**src/rtl/mips_pkg.sv**
```systemverilog
// Shared encodings for the EX-stage multiply/divide unit.
package mips_pkg;

  localparam int unsigned MD_WIDTH = 32;

  typedef enum logic [1:0] {
    MD_MULTU = 2'd0,
    MD_MULT  = 2'd1,
    MD_DIVU  = 2'd2,
    MD_DIV   = 2'd3
  } md_op_e;

  typedef enum logic [1:0] {
    MD_IDLE,
    MD_RUN,
    MD_FIX
  } md_state_e;

endpackage

```
**src/rtl/ex_muldiv_unit_if.sv**
```systemverilog
// Request/result bundle between the EX stage and the multiply/divide unit.
interface ex_muldiv_unit_if #(
  parameter int unsigned WIDTH = mips_pkg::MD_WIDTH
);
  logic             start;
  logic [1:0]       op;
  logic [WIDTH-1:0] src_1;
  logic [WIDTH-1:0] src_2;
  logic             mthi;
  logic             mtlo;
  logic             busy;
  logic             done;
  logic [WIDTH-1:0] hi;
  logic [WIDTH-1:0] lo;

  modport master (
    output start, op, src_1, src_2, mthi, mtlo,
    input  busy, done, hi, lo
  );

  modport slave (
    input  start, op, src_1, src_2, mthi, mtlo,
    output busy, done, hi, lo
  );
endinterface

```
**src/rtl/md_sign_fix.sv**
```systemverilog
// Conditional two's-complement negate: operand magnitudes on entry, result signs on FIX.
module md_sign_fix
  import mips_pkg::*;
#(
  parameter int unsigned WIDTH = MD_WIDTH
) (
  input  logic [2*WIDTH-1:0] wide_i,
  input  logic               wide_neg_i,
  input  logic [WIDTH-1:0]   narrow_i,
  input  logic               narrow_neg_i,
  output logic [2*WIDTH-1:0] wide_o,
  output logic [WIDTH-1:0]   narrow_o
);

  assign wide_o   = wide_neg_i   ? -wide_i   : wide_i;
  assign narrow_o = narrow_neg_i ? -narrow_i : narrow_i;

endmodule

```
**src/rtl/ex_muldiv_unit.sv**
```systemverilog
// Bit-serial MULT/MULTU/DIV/DIVU into HI/LO; one iteration per cycle, busy stalls the pipe.
module ex_muldiv_unit
  import mips_pkg::*;
#(
  parameter int unsigned WIDTH = MD_WIDTH
) (
  input  logic              clk_i,
  input  logic              rst_n_i,
  ex_muldiv_unit_if.slave   md_if
);

  localparam int unsigned CntW = $clog2(WIDTH);

  md_state_e          state_q, state_d;
  md_op_e             op_q, op_d;
  logic [CntW-1:0]    count_q, count_d;
  logic [2*WIDTH-1:0] acc_q, acc_d;
  logic [WIDTH-1:0]   opnd_q, opnd_d;
  logic [WIDTH-1:0]   hi_q, hi_d;
  logic [WIDTH-1:0]   lo_q, lo_d;
  logic               res_neg_q, res_neg_d;
  logic               rem_neg_q, rem_neg_d;
  logic               done_q, done_d;

  md_op_e op_in;
  logic   in_signed, in_div, a_neg, b_neg, b_zero, op_div_q;
  assign op_in     = md_op_e'(md_if.op);
  assign in_signed = (op_in == MD_MULT) || (op_in == MD_DIV);
  assign in_div    = (op_in == MD_DIVU) || (op_in == MD_DIV);
  assign a_neg     = in_signed & md_if.src_1[WIDTH-1];
  assign b_neg     = in_signed & md_if.src_2[WIDTH-1];
  assign b_zero    = (md_if.src_2 == '0);
  assign op_div_q  = (op_q == MD_DIVU) || (op_q == MD_DIV);

  logic [2*WIDTH-1:0] fix_wide_in, fix_wide_out;
  logic [WIDTH-1:0]   fix_narrow_in, fix_narrow_out;
  logic               fix_wide_neg, fix_narrow_neg;

  // Entry feeds operands for abs; FIX feeds the result (product, or quotient + remainder).
  always_comb begin
    fix_wide_in    = {{WIDTH{1'b0}}, md_if.src_1};
    fix_wide_neg   = a_neg;
    fix_narrow_in  = md_if.src_2;
    fix_narrow_neg = b_neg;
    if (state_q == MD_FIX) begin
      fix_wide_neg   = res_neg_q;
      fix_narrow_in  = acc_q[2*WIDTH-1:WIDTH];
      fix_narrow_neg = rem_neg_q;
      fix_wide_in    = op_div_q ? {{WIDTH{1'b0}}, acc_q[WIDTH-1:0]} : acc_q;
    end
  end

  md_sign_fix #(
    .WIDTH (WIDTH)
  ) u_sign_fix (
    .wide_i       (fix_wide_in),
    .wide_neg_i   (fix_wide_neg),
    .narrow_i     (fix_narrow_in),
    .narrow_neg_i (fix_narrow_neg),
    .wide_o       (fix_wide_out),
    .narrow_o     (fix_narrow_out)
  );

  // Multiply: acc = {partial, multiplier}; add multiplicand on LSB, shift right.
  logic [WIDTH:0]     mul_sum;
  logic [2*WIDTH-1:0] mul_next;
  assign mul_sum  = {1'b0, acc_q[2*WIDTH-1:WIDTH]} + (acc_q[0] ? {1'b0, opnd_q} : '0);
  assign mul_next = {mul_sum, acc_q[WIDTH-1:1]};

  // Divide: acc = {remainder, quotient}; restoring shift-subtract.
  logic [WIDTH:0]     rem_sh;
  logic [WIDTH-1:0]   div_diff;
  logic               div_ge;
  logic [2*WIDTH-1:0] div_next;
  assign rem_sh   = {acc_q[2*WIDTH-1:WIDTH], acc_q[WIDTH-1]};
  assign div_ge   = rem_sh >= {1'b0, opnd_q};
  assign div_diff = rem_sh[WIDTH-1:0] - opnd_q;
  assign div_next = {(div_ge ? div_diff : rem_sh[WIDTH-1:0]), acc_q[WIDTH-2:0], div_ge};

  always_comb begin
    state_d   = state_q;
    op_d      = op_q;
    count_d   = count_q;
    acc_d     = acc_q;
    opnd_d    = opnd_q;
    hi_d      = hi_q;
    lo_d      = lo_q;
    res_neg_d = res_neg_q;
    rem_neg_d = rem_neg_q;
    done_d    = 1'b0;
    unique case (state_q)
      MD_IDLE: begin
        if (md_if.start) begin
          op_d      = op_in;
          count_d   = '0;
          // Divide-by-zero keeps quotient all-ones and remainder = raw dividend.
          res_neg_d = (a_neg ^ b_neg) & ~(in_div & b_zero);
          rem_neg_d = in_div & a_neg;
          acc_d     = {{WIDTH{1'b0}}, (in_div ? fix_wide_out[WIDTH-1:0] : fix_narrow_out)};
          opnd_d    = in_div ? fix_narrow_out : fix_wide_out[WIDTH-1:0];
          state_d   = MD_RUN;
        end else begin
          if (md_if.mthi) hi_d = md_if.src_1;
          if (md_if.mtlo) lo_d = md_if.src_1;
        end
      end
      MD_RUN: begin
        acc_d   = op_div_q ? div_next : mul_next;
        count_d = count_q + CntW'(1);
        if (count_q == CntW'(WIDTH - 1)) state_d = MD_FIX;
      end
      MD_FIX: begin
        hi_d    = op_div_q ? fix_narrow_out : fix_wide_out[2*WIDTH-1:WIDTH];
        lo_d    = fix_wide_out[WIDTH-1:0];
        done_d  = 1'b1;
        state_d = MD_IDLE;
      end
      default: state_d = MD_IDLE;
    endcase
  end

  always_ff @(posedge clk_i or negedge rst_n_i) begin
    if (!rst_n_i) begin
      state_q   <= MD_IDLE;
      op_q      <= MD_MULTU;
      count_q   <= '0;
      acc_q     <= '0;
      opnd_q    <= '0;
      hi_q      <= '0;
      lo_q      <= '0;
      res_neg_q <= 1'b0;
      rem_neg_q <= 1'b0;
      done_q    <= 1'b0;
    end else begin
      state_q   <= state_d;
      op_q      <= op_d;
      count_q   <= count_d;
      acc_q     <= acc_d;
      opnd_q    <= opnd_d;
      hi_q      <= hi_d;
      lo_q      <= lo_d;
      res_neg_q <= res_neg_d;
      rem_neg_q <= rem_neg_d;
      done_q    <= done_d;
    end
  end

  assign md_if.busy = (state_q != MD_IDLE);
  assign md_if.done = done_q;
  assign md_if.hi   = hi_q;
  assign md_if.lo   = lo_q;

endmodule

```
**src/flat_wrapper.sv**
```systemverilog
// flat-port wrapper written by rule: the top's interface ports become plain ports
module ex_muldiv_unit_flat import mips_pkg::*;
#(
  parameter int unsigned WIDTH = MD_WIDTH
)
  (clk_i, rst_n_i, md_if_start, md_if_op, md_if_src_1, md_if_src_2, md_if_mthi, md_if_mtlo, md_if_busy, md_if_done, md_if_hi, md_if_lo);
  ex_muldiv_unit_if #(.WIDTH(WIDTH)) md_if_i ();
  input  logic clk_i;
  input  logic rst_n_i;
  input wire logic [$bits(md_if_i.start)-1:0] md_if_start;
  input wire logic [$bits(md_if_i.op)-1:0] md_if_op;
  input wire logic [$bits(md_if_i.src_1)-1:0] md_if_src_1;
  input wire logic [$bits(md_if_i.src_2)-1:0] md_if_src_2;
  input wire logic [$bits(md_if_i.mthi)-1:0] md_if_mthi;
  input wire logic [$bits(md_if_i.mtlo)-1:0] md_if_mtlo;
  output wire logic [$bits(md_if_i.busy)-1:0] md_if_busy;
  output wire logic [$bits(md_if_i.done)-1:0] md_if_done;
  output wire logic [$bits(md_if_i.hi)-1:0] md_if_hi;
  output wire logic [$bits(md_if_i.lo)-1:0] md_if_lo;
  assign md_if_i.start = md_if_start;
  assign md_if_i.op = md_if_op;
  assign md_if_i.src_1 = md_if_src_1;
  assign md_if_i.src_2 = md_if_src_2;
  assign md_if_i.mthi = md_if_mthi;
  assign md_if_i.mtlo = md_if_mtlo;
  assign md_if_busy = md_if_i.busy;
  assign md_if_done = md_if_i.done;
  assign md_if_hi = md_if_i.hi;
  assign md_if_lo = md_if_i.lo;
  ex_muldiv_unit #(.WIDTH(WIDTH)) u_core (.clk_i(clk_i), .rst_n_i(rst_n_i), .md_if(md_if_i));
endmodule
```
**config.mk**
```make
export PLATFORM = asap7
export DESIGN_NAME = ex_muldiv_unit_flat
export DESIGN_NICKNAME = d
export VERILOG_FILES = /design/src/rtl/mips_pkg.sv /design/src/rtl/ex_muldiv_unit_if.sv /design/src/rtl/md_sign_fix.sv /design/src/rtl/ex_muldiv_unit.sv /design/src/flat_wrapper.sv
export SDC_FILE = /design/constraint.sdc
export NUM_CORES = 1
export LEC_CHECK = 0
export BUFFER_PORTS_ARGS = -buffer_cell BUFx2_ASAP7_75t_R
export CAP_MARGIN = 20
export CORE_MARGIN = 1
export CORE_UTILIZATION = 40
export CORNER = WC
export CTS_BUF_LIST = BUFx8_ASAP7_75t_R
export DETAILED_ROUTE_END_ITERATION = 7
export SKIP_LAST_GASP = 1
export SYNTH_ARGS = -nofsm -noshare
export SYNTH_HDL_FRONTEND = slang
export SYNTH_SLANG_ARGS = --single-unit
```
**constraint.sdc**
```tcl
# times in ps, capacitances in fF
create_clock -name clk_i -period 1540 [get_ports clk_i]
set_input_delay 77 -clock clk_i [delete_from_list [all_inputs] [get_ports clk_i]]
set_output_delay 77 -clock clk_i [all_outputs]
set_load 3 [all_outputs]
```
==> run_results.csv, run 1 <==
group,metric,value,unit
timing,hold_violations,0,
route,drt_pass1_iterations,4,
layout,layout.nets,2628,
timing,slew_violations,0,
floorplan,rows,99,
worst_setup_path,path_delay_family,"simple AND/OR/NAND/NOR gates",
floorplan,core,720.3,um2
route,drc_errors,0,
worst_setup_path,crit_buf_inv,3,
grt,use_m4,0.02550,
worst_setup_path,worstPathMaxFanout,54,
grt,m3_usage,0.2512,
floorplan,die_w,29.00,um
timing,post-route-period-util,0.7267,
timing,slew_headroom,0.1283,
synth,synth_top_area_frac,0.2223,
route,drtIter0Drc,624,
worst_setup_path,crit_arrival,1189,ps
clock_tree,cts_buffers,17,
placed_design,place_ws,459.0,ps
timing,max_slew.worst_pin.slew,278.9,ps
synth,syn_area,291.6,um2
synth,synthTopCellsByArea,"DFFASRHQNx1 (22%), XNOR2x2 (8.7%), AO21x1 (8.4%)",
run,cap_violations,0,
layout,regArea,64.82,um2
placed_design,placed_cell_area,301.6,um2
placed_design,gp_congestion,0.6107,
clock_tree,clkSinkCount,171,
layout,multi_input_area,200.7,um2
layout,antenna_cells,0,
route,ant_nets,0,
worst_setup_path,crit_required,1609,ps
status,status,"finished clean",
pwr,p_per_area,4162,nW/um2
grt,grt_busiest_layer,"M2",
timing,rsz0062_at_grt,"no",
grt,grt_pass1_wl,12840,um
grt,grt_util_all_layers,0.1249,
clock_tree,cts_setup_buffers,0,
grt,grt_max_degree,98,
clock_tree,cts_max_level,4,
worst_setup_path,worst_setup_path_end_kind,"register",
layout,fillCellCount,3751,
synth,avgSynthCellArea,0.1210,um2
layout,final_cells,2816,
synth,yosys.area.top_type,"DFFASRHQNx1",
route,avgViaCountPerCell,8.726,
pwr,leakagePower,3040,nW
synth,synth.yosys.seq_area_share,0.2223,
timing,finalSetupTns,0,ps
clock_tree,cts_tree,"built",
placed_design,dp_hpwl,6733,um
floorplan,die_area,841.1,um2
floorplan,fp.dieH,29.00,um
route,via_count,24570,
grt,grt_overflow,0,
route,wl_per_cell,3.194,um
pwr,ir_drop,0.001371,V
clock_tree,cts_buffer_depth,2,
synth,yosysWarnings,1,
worst_setup_path,startpoint_type,"register",
placed_design,dp_cells,2783,
hold_path,hold_path_class,"input pin to asynchronous set/reset pin",
worst_setup_path,critPathSlowestCell,"NAND2x2",
clock_tree,clock-root-buffer,"BUFx8",
synth,async_flop_share,1.000,
grt,use_m2,0.3062,
layout,final_area,306.9,um2
timing,max_freq,893.6,MHz
synth,synth_cell_type_count,56,
layout,area_growth,5.249,%
grt,grt_pass1_vias,20820,
clock_tree,clkLatencyLatePin,102,ps
placed_design,port_buffers,136,
floorplan,start_util,0.4049,
floorplan,ioPinCount,137,
timing,setup_violations,0,
synth,netlist_instances,2411,
worst_setup_path,path_class,"register to register",
synth,yosys_most_used_dff,"DFFASRHQNx1",
timing,setup_slack,420.9,ps
timing,fin_worst_skew,7.597,ps
worst_setup_path,max_stage_delay,135,ps
worst_setup_path,critPathMostFrequentCell,"AND3x1",
timing,period_needed,1119,ps
synth,ys_ff_latch,171,
pwr,total_power,1.278,mW
worst_setup_path,crit_path_cell_trace,"BUFx5, INVx4, NAND2x2, BUFx3, OA21x2, AND4x1, AND3x1, AND3x1, AO221x1, XNOR2x2, OA211x2, AOI21x1",
layout,drive_above_1_share,0.3836,
route,wl,8993,um
clock_tree,path_clk_slew,31,ps
==> registers in the layout, indices dropped and copies added (netlist names), 2 cells and up <==
name,cells
u_core.acc_q,64
u_core.md_if.hi,32
u_core.md_if.lo,32
u_core.opnd_q,32
u_core.count_q,5
u_core.state_q,2
==> path summary, 6_finish.rpt <==
path / startpoint / slack (ps) / cells after the start / to
worst max-delay path: u_core.state_q[1]$_DFFE_PN0P_ / 421 / 12 / u_core.md_if.hi[0]$_DFFE_PN0P_
worst min-delay path: rst_n_i / 10 / 2 / u_core.md_if.lo[27]$_DFFE_PN0P_
worst max register to register: u_core.state_q[1]$_DFFE_PN0P_ / 421 / 12 / u_core.md_if.hi[0]$_DFFE_PN0P_
worst min register to register: u_core.md_if.lo[10]$_DFFE_PN0P_ / 84 / 1 / u_core.md_if.lo[10]$_DFFE_PN0P_
max in group asynchronous: rst_n_i / 1305 / 3 / u_core.opnd_q[21]$_DFFE_PN0P_
min in group clk_i: md_if_src_1[15] / 33 / 3 / u_core.md_if.hi[15]$_DFFE_PN0P_
==> through the flow <==
step	hold slack [ps]	utilization
finish	9.809	0.4261
global route	3.215	0.4261
floorplan	48.75	-
global placement	84.12	0.4188
CTS	11.94	0.4261
detailed placement	85.13	0.4188
==> synth_stat cells, types with 60 or more instances <==
cell type and count:
AND2x2 174, AND3x1 107, AND4x1 60, AO21x1 281
AOI21x1 85, BUFx2 179, DFFASRHQNx1 171, INVx1 178
NAND2x1 151, NOR2x1 96, OA211x2 128, OA21x2 118
OR2x2 66, OR3x1 65, XNOR2x2 159
==> routing by layer <==
metal | wire, um | part of all wire
M2 | 3420 | 0.38
M3 | 4325 | 0.48
M4 | 1021 | 0.11
M5 | 223 | 0.025
M6 | 1 | 0.00011
M7 | 0 | 0
==> kinds of logic after synthesis <==
logic type      count (synthesis)  share of synthesized area
xor+xnor                      214                     0.1184
fa+ha+maj                      39                    0.01805
simple gates                  775                     0.2449
compound gates                807                     0.3068
other cells                     1                  0.0001500
flops                         171                     0.2223
buf+inv                       404                    0.08949
==> cell type report <==
cell class / count / share of cell area
Multi-Input combinational cell: 1835 / 0.6538
Sequential cell: 171 / 0.2112
Timing Repair Buffer: 178 / 0.04361
Inverter: 181 / 0.02636
Tie cell: 171 / 0.02437
Tap cell: 248 / 0.02356
Clock buffer: 17 / 0.009690
Clock inverter: 15 / 0.007410
==> power breakdown <==
| part | leakage, nW | total [mW] | switching (mW) | internal, mW |
|---|---|---|---|---|
| clock | 79.2 | 0.0793 | 0.0454 | 0.0339 |
| combinational | 2530 | 0.915 | 0.436 | 0.477 |
| sequential | 429 | 0.283 | 0.0951 | 0.188 |
| total | 3040 | 1.28 | 0.576 | 0.698 |
==> placed cells by master (no fill, tap or decap), types with 19 or more instances in the layout <==
cell,synthesis,layout
NOR2x1,96,96
OA21x2,118,118
OR2x2,66,66
AO21x1,281,280
OR4x1,19,19
AO221x1,29,29
OA211x2,128,128
NAND2x1,151,151
INVx1,178,176
MAJx2,37,37
AND3x1,107,107
OAI21x1,42,42
XNOR2x2,159,159
AOI21x1,85,85
XOR2x2,41,41
AND4x1,60,60
AO32x1,41,41
DFFASRHQNx1,171,171
AND2x2,174,174
BUFx2,179,166
OR3x1,65,65
TIEHIx1,1,171
==> what timing repair did <==
action | 4_1_cts | 5_1_grt
hold buffers | 1 | 0
gates resized for setup | 0 | 0
endpoints found under the hold margin | 23 | 0
Power figures use the tool's default switching activity.
==> inputs of run 2 (changes only) <==
- clock period: 1540 -> 1140 ps (I/O delays scaled with it)
==> run 2 against run 1 <==
Hold slack better by 0.37 ps. Critical endpoint unchanged. Final area hardly changed. Sequential power is 38% higher. Clock power is 41% higher. Fmax is 20% higher. Critical path type unchanged. Utilization hardly changed. Largest power group unchanged. Global-route usage hardly changed. Sequential cell count stayed put. Wire length is 0.18% lower.
==> run_results.csv, run 2 (synthesized netlist as in run 1, its figures left out) <==
group,metric,value,unit
timing,slew_headroom,0.1522,
pwr,p_per_area,5630,nW/um2
worst_setup_path,startpoint_type,"register",
clock_tree,cts_max_level,4,
worst_setup_path,path_class,"register to register",
worst_setup_path,worstPathMaxFanout,36,
placed_design,dp_cells,2779,
clock_tree,cts_buffer_depth,2,
floorplan,die_w,29.00,um
timing,max_freq,1075,MHz
clock_tree,clkLatencyLatePin,103,ps
hold_path,hold_path_class,"input pin to asynchronous set/reset pin",
clock_tree,cts_buffers,17,
route,drtIter0Drc,708,
placed_design,place_ws,240.3,ps
clock_tree,clkSinkCount,171,
timing,setup_violations,0,
floorplan,die_area,841.1,um2
timing,holdWs,10.17,ps
worst_setup_path,r2r-start,"u_core.state_q[1]$_DFFE_PN0P_",
worst_setup_path,crit_path_cell_trace,"INVx4, NAND2x2, BUFx6f, OA21x2, AND4x1, AND3x1, AND3x1, AO221x1, XNOR2x2, OA211x2, AOI21x1",
worst_setup_path,crit_required,1209,ps
worst_setup_path,r2r_slack,210,ps
route,drt_pass1_iterations,6,
placed_design,dp_hpwl,6736,um
worst_setup_path,crit_buf_inv,2,
layout,layout_commonest_cell,"AO21x1",
route,wl_per_cell,3.190,um
grt,grt_pass1_wl,12860,um
grt,grt_util_all_layers,0.1251,
route,wl,8977,um
worst_setup_path,crit_arrival,999,ps
grt,grt_max_degree,71,
worst_setup_path,max_stage_delay,112,ps
timing,period_needed,930.4,ps
layout,largest_reg_flops,64,
worst_setup_path,path_delay_family,"simple AND/OR/NAND/NOR gates",
worst_setup_path,critPathSlowestCell,"AND3x1",
timing,post-route-period-util,0.8161,
worst_setup_path,critPathMostFrequentCell,"AND3x1",
grt,grt_pass1_vias,20810,
layout,final_util,0.4265,
layout,antenna_cells,0,
floorplan,core,720.3,um2
status,status,"finished clean",
layout,final_cells,2814,
timing,slew_violations,0,
floorplan,start_util,0.4049,
layout,largest-register,"u_core.acc_q",
clock_tree,clock-root-buffer,"BUFx8",
layout,layout.nets,2626,
clock_tree,cts_tree,"built",
pwr,leakagePower,3048,nW
timing,finalSetupTns,0,ps
timing,hold_violations,0,
clock_tree,cts_setup_buffers,0,
clock_tree,path_clk_slew,31,ps
route,avgViaCountPerCell,8.795,
route,drc_errors,0,
run,cap_violations,0,
timing,rsz0062_at_grt,"no",
timing,fin_worst_skew,9.185,ps
grt,grt_overflow,0,
layout,area_growth,5.340,%
floorplan,rows,99,
pwr,ir_drop,0.001820,V
layout,mostFrequentLayoutCells,"AO21x1 (280), INVx1 (175), AND2x2 (174)",
floorplan,fp.dieH,29.00,um
layout,drive_above_1_share,0.3835,
route,via_count,24750,
route,ant_nets,0,
placed_design,port_buffers,136,
worst_setup_path,worst_setup_path_end_kind,"register",
timing,setup_slack,209.6,ps
placed_design,gp_congestion,0.6121,
clock_tree,cts_resized,0,
timing,max_slew.worst_pin.slew,271.3,ps
worst_setup_path,cp-startpoint,"u_core.state_q[1]$_DFFE_PN0P_",
floorplan,ioPinCount,137,
## run 2: final timing paths
check                      cells after the start                         endpoint
max                                           11   u_core.md_if.hi[0]$_DFFE_PN0P_
min                                            3  u_core.md_if.lo[31]$_DFFE_PN0P_
max reg2reg                                   11   u_core.md_if.hi[0]$_DFFE_PN0P_
min reg2reg                                    1  u_core.md_if.lo[14]$_DFFE_PN0P_
max in group asynchronous                      4      u_core.acc_q[5]$_DFFE_PN0P_
min in group clk_i                             3  u_core.md_if.hi[15]$_DFFE_PN0P_
## run 2: worst min-delay path, stage by stage
cell and delay, ps:
BUFx2 19, BUFx2 24, BUFx8 49
## run 2: metrics by stage
step / instance area, um2 / total power [mW]
floorplan: 299.1 / 1.461
global placement: 301.4 / 1.594
detailed placement: 301.4 / 1.602
CTS: 307.2 / 1.716
global route: 307.2 / 1.784
finish: 307.2 / 1.729
## run 2: power breakdown
part / internal, mW / switching, mW
clock network: 0.0488 / 0.0627
logic: 0.643 / 0.582
registers: 0.253 / 0.137
## run 2: layout make-up
class / instances / area, um2
well taps: 248 / 7.232
clock buffers: 18 / 3.149
multi-input cells: 1835 / 200.7
tie cells: 171 / 7.480
flip-flops and latches: 171 / 64.82
fillers: 3707 / 413.1
inverters: 181 / 8.092
repair buffers: 176 / 13.34
clock inverters: 14 / 2.406
## run 2: timing repair
item                                   CTS  global route
setup endpoints to repair                0             0
hold buffers                             3             0
endpoints found under the hold margin   70             0
## run 2: layer usage
layer  part of all wire  vias up  wire length [um]  track usage
M1                    -     8570                 -            -
M2                 0.38    14030              3451       0.3082
M3                 0.48     2013              4273       0.2475
M4                 0.12      134              1048      0.03066
M5                0.023        0               202      0.02391
M6                    0        0                 0            0
M7                    0        -                 0            0
==> inputs of run 3 (changes only) <==
- clock period: 1140 -> 840 ps (I/O delays scaled with it)
==> run 3 against run 2 <==
Via count is 0.65% higher. Sequential cell count stayed put. Sequential power is 21% higher. Critical endpoint is now u_core.md_if.hi[29]$_DFFE_PN0P_.
==> run_results.csv, run 3 (synthesized netlist as in run 1, its figures left out) <==
group,metric,value,unit
pwr,p_per_area,7590,nW/um2
grt,grt_pass1_vias,21010,
layout,layout.nets,2697,
worst_setup_path,critPathSlowestCell,"BUFx2",
floorplan,start_util,0.4049,
worst_setup_path,crit_path_cell_trace,"BUFx2, AND4x1, OA211x2, AND2x2, AND5x2, AND4x1, AO21x1, XNOR2x2, AO222x2, AO21x1",
route,drc_errors,0,
clock_tree,clkLatencyLatePin,107,ps
floorplan,ioPinCount,137,
clock_tree,cts_tree,"built",
grt,grt_pass1_wl,13070,um
worst_setup_path,worstPathMaxFanout,35,
clock_tree,cts_max_level,4,
layout,area_growth,7.259,%
timing,rsz0062_at_grt,"no",
pwr,ir_drop,0.002360,V
worst_setup_path,path_class,"register to register",
timing,slew_headroom,0.1357,
clock_tree,cts_buffers,17,
floorplan,die_area,841.1,um2
layout,largest_reg_flops,64,
timing,setup_violations,0,
pwr,power_frac_comb,0.738,
run,cap_violations,0,
route,drt_pass1_iterations,6,
grt,grt_overflow,0,
timing,slew_violations,0,
timing,fin_worst_skew,11.20,ps
layout,final_area,312.8,um2
worst_setup_path,max_stage_delay,124,ps
pwr,p_int,1.303,mW
route,wl,9139,um
floorplan,core,720.3,um2
grt,grt_max_degree,97,
route,ant_nets,0,
route,via_count,24910,
timing,max_freq,1221,MHz
clock_tree,cts_buffer_depth,2,
route,drtIter0Drc,647,
pwr,leakagePower,3149,nW
placed_design,placed_cell_area,306.6,um2
placed_design,dp_hpwl,6863,um
placed_design,gp_congestion,0.6340,
floorplan,die_w,29.00,um
placed_design,port_buffers,136,
timing,finalSetupTns,0,ps
pwr,p_seq_frac,0.199,
timing,post-route-period-util,0.9749,
worst_setup_path,worst_setup_path_end_kind,"register",
pwr,switchingPower,1.068,mW
hold_path,hold_path_class,"input pin to register",
clock_tree,clock-root-buffer,"BUFx8",
pwr,switching_share,0.4499,
floorplan,rows,99,
worst_setup_path,crit_arrival,915,ps
layout,antenna_cells,0,
layout,largest-register,"u_core.acc_q",
timing,max_slew.worst_pin.slew,276.6,ps
route,avgViaCountPerCell,8.635,
worst_setup_path,crit_required,936,ps
layout,layout_commonest_cell,"AO21x1",
grt,grt_util_all_layers,0.1273,
floorplan,fp.dieH,29.00,um
layout,drive_above_1_share,0.3997,
clock_tree,path_clk_slew,30,ps
clock_tree,cts_setup_buffers,0,
clock_tree,clkSinkCount,171,
pwr,pwr-share-clk,0.063,
status,status,"finished clean",
route,wl_per_cell,3.168,um
worst_setup_path,startpoint_type,"register",
timing,hold_violations,0,
layout,mostFrequentLayoutCells,"AO21x1 (280), BUFx2 (221), INVx1 (176)",
timing,period_needed,818.9,ps
layout,fillCellCount,3732,
run 3: cell count changes in the layout (fill, tap and decap cells not counted), sizes merged:
cell / delta
BUF: +71
CKINVDC: -1
INV: +1
run 3: cell type report:
class	instances	area, um2	area share
well taps	248	7.232	0.02312
clock inverters	14	2.027	0.006479
clock buffers	18	3.149	0.01007
multi-input cells	1835	200.7	0.6416
repair buffers	247	19.32	0.06176
tie cells	171	7.480	0.02391
flip-flops and latches	171	64.82	0.2072
inverters	181	8.092	0.02587
run 3: worst paths after layout:
check	from	to	slack, ps	cells past startpoint
min in group asynchronous	rst_n_i	u_core.md_if.hi[30]$_DFFE_PN0P_	22	4
hold reg to reg	u_core.md_if.lo[9]$_DFFE_PN0P_	u_core.md_if.lo[9]$_DFFE_PN0P_	83	1
max in group asynchronous	rst_n_i	u_core.acc_q[49]$_DFFE_PN0P_	726	4
setup reg to reg	u_core.state_q[0]$_DFFE_PN0P_	u_core.md_if.hi[29]$_DFFE_PN0P_	21	10
setup / recovery	u_core.state_q[0]$_DFFE_PN0P_	u_core.md_if.hi[29]$_DFFE_PN0P_	21	10
hold / removal	md_if_src_1[17]	u_core.md_if.lo[17]$_DFFE_PN0P_	6	4
run 3: power by group through the flow:
stage / Sequential, mW / Combinational, mW / Clock [mW]
after detailed placement: 0.473 / 1.73 / 0
final: 0.472 / 1.75 / 0.149
after CTS: 0.469 / 1.74 / 0.150
after floorplan: 0.414 / 1.57 / 0
after global routing: 0.479 / 1.82 / 0.156
after global placement: 0.472 / 1.72 / 0
run 3: critical path, delay by kind of cell (launching register included):
| kind | cells | cell delay (ps) |
|---|---|---|
| AOI/OAI and AO/OA | 4 | 189 |
| and+or+nand+nor | 4 | 292 |
| buffers and inverters | 1 | 124 |
| DFF | 1 | 122 |
| xor gates and xnor gates | 1 | 53 |
run 3: per-stage QoR:
stage / power (mW) / util / setup WS [ps] / hold WS (ps) / cells
after global placement: 2.194 / 0.4256 / 49.92 / 68.81 / 2840
after CTS: 2.357 / 0.4341 / 38.59 / 0.5833 / 2883
final: 2.374 / 0.4343 / 21.06 / 5.875 / 2885
after detailed placement: 2.205 / 0.4256 / 45.26 / 69.30 / 2840
after floorplan: 1.986 / - / 2.996 / 13.75 / 2581
after global routing: 2.451 / 0.4343 / 12.62 / 3.012 / 2885
run 3: timing repair:
item,4_1_cts,5_1_grt
hold buffers,11,2
setup endpoints to repair,0,0
endpoints found under the hold margin,74,3
run 3: metal layers:
metal	wire, um	track usage
M7	0	0
M6	5	0
M5	200	0.02391
M4	1118	0.02725
M3	4375	0.2529
M2	3440	0.3162
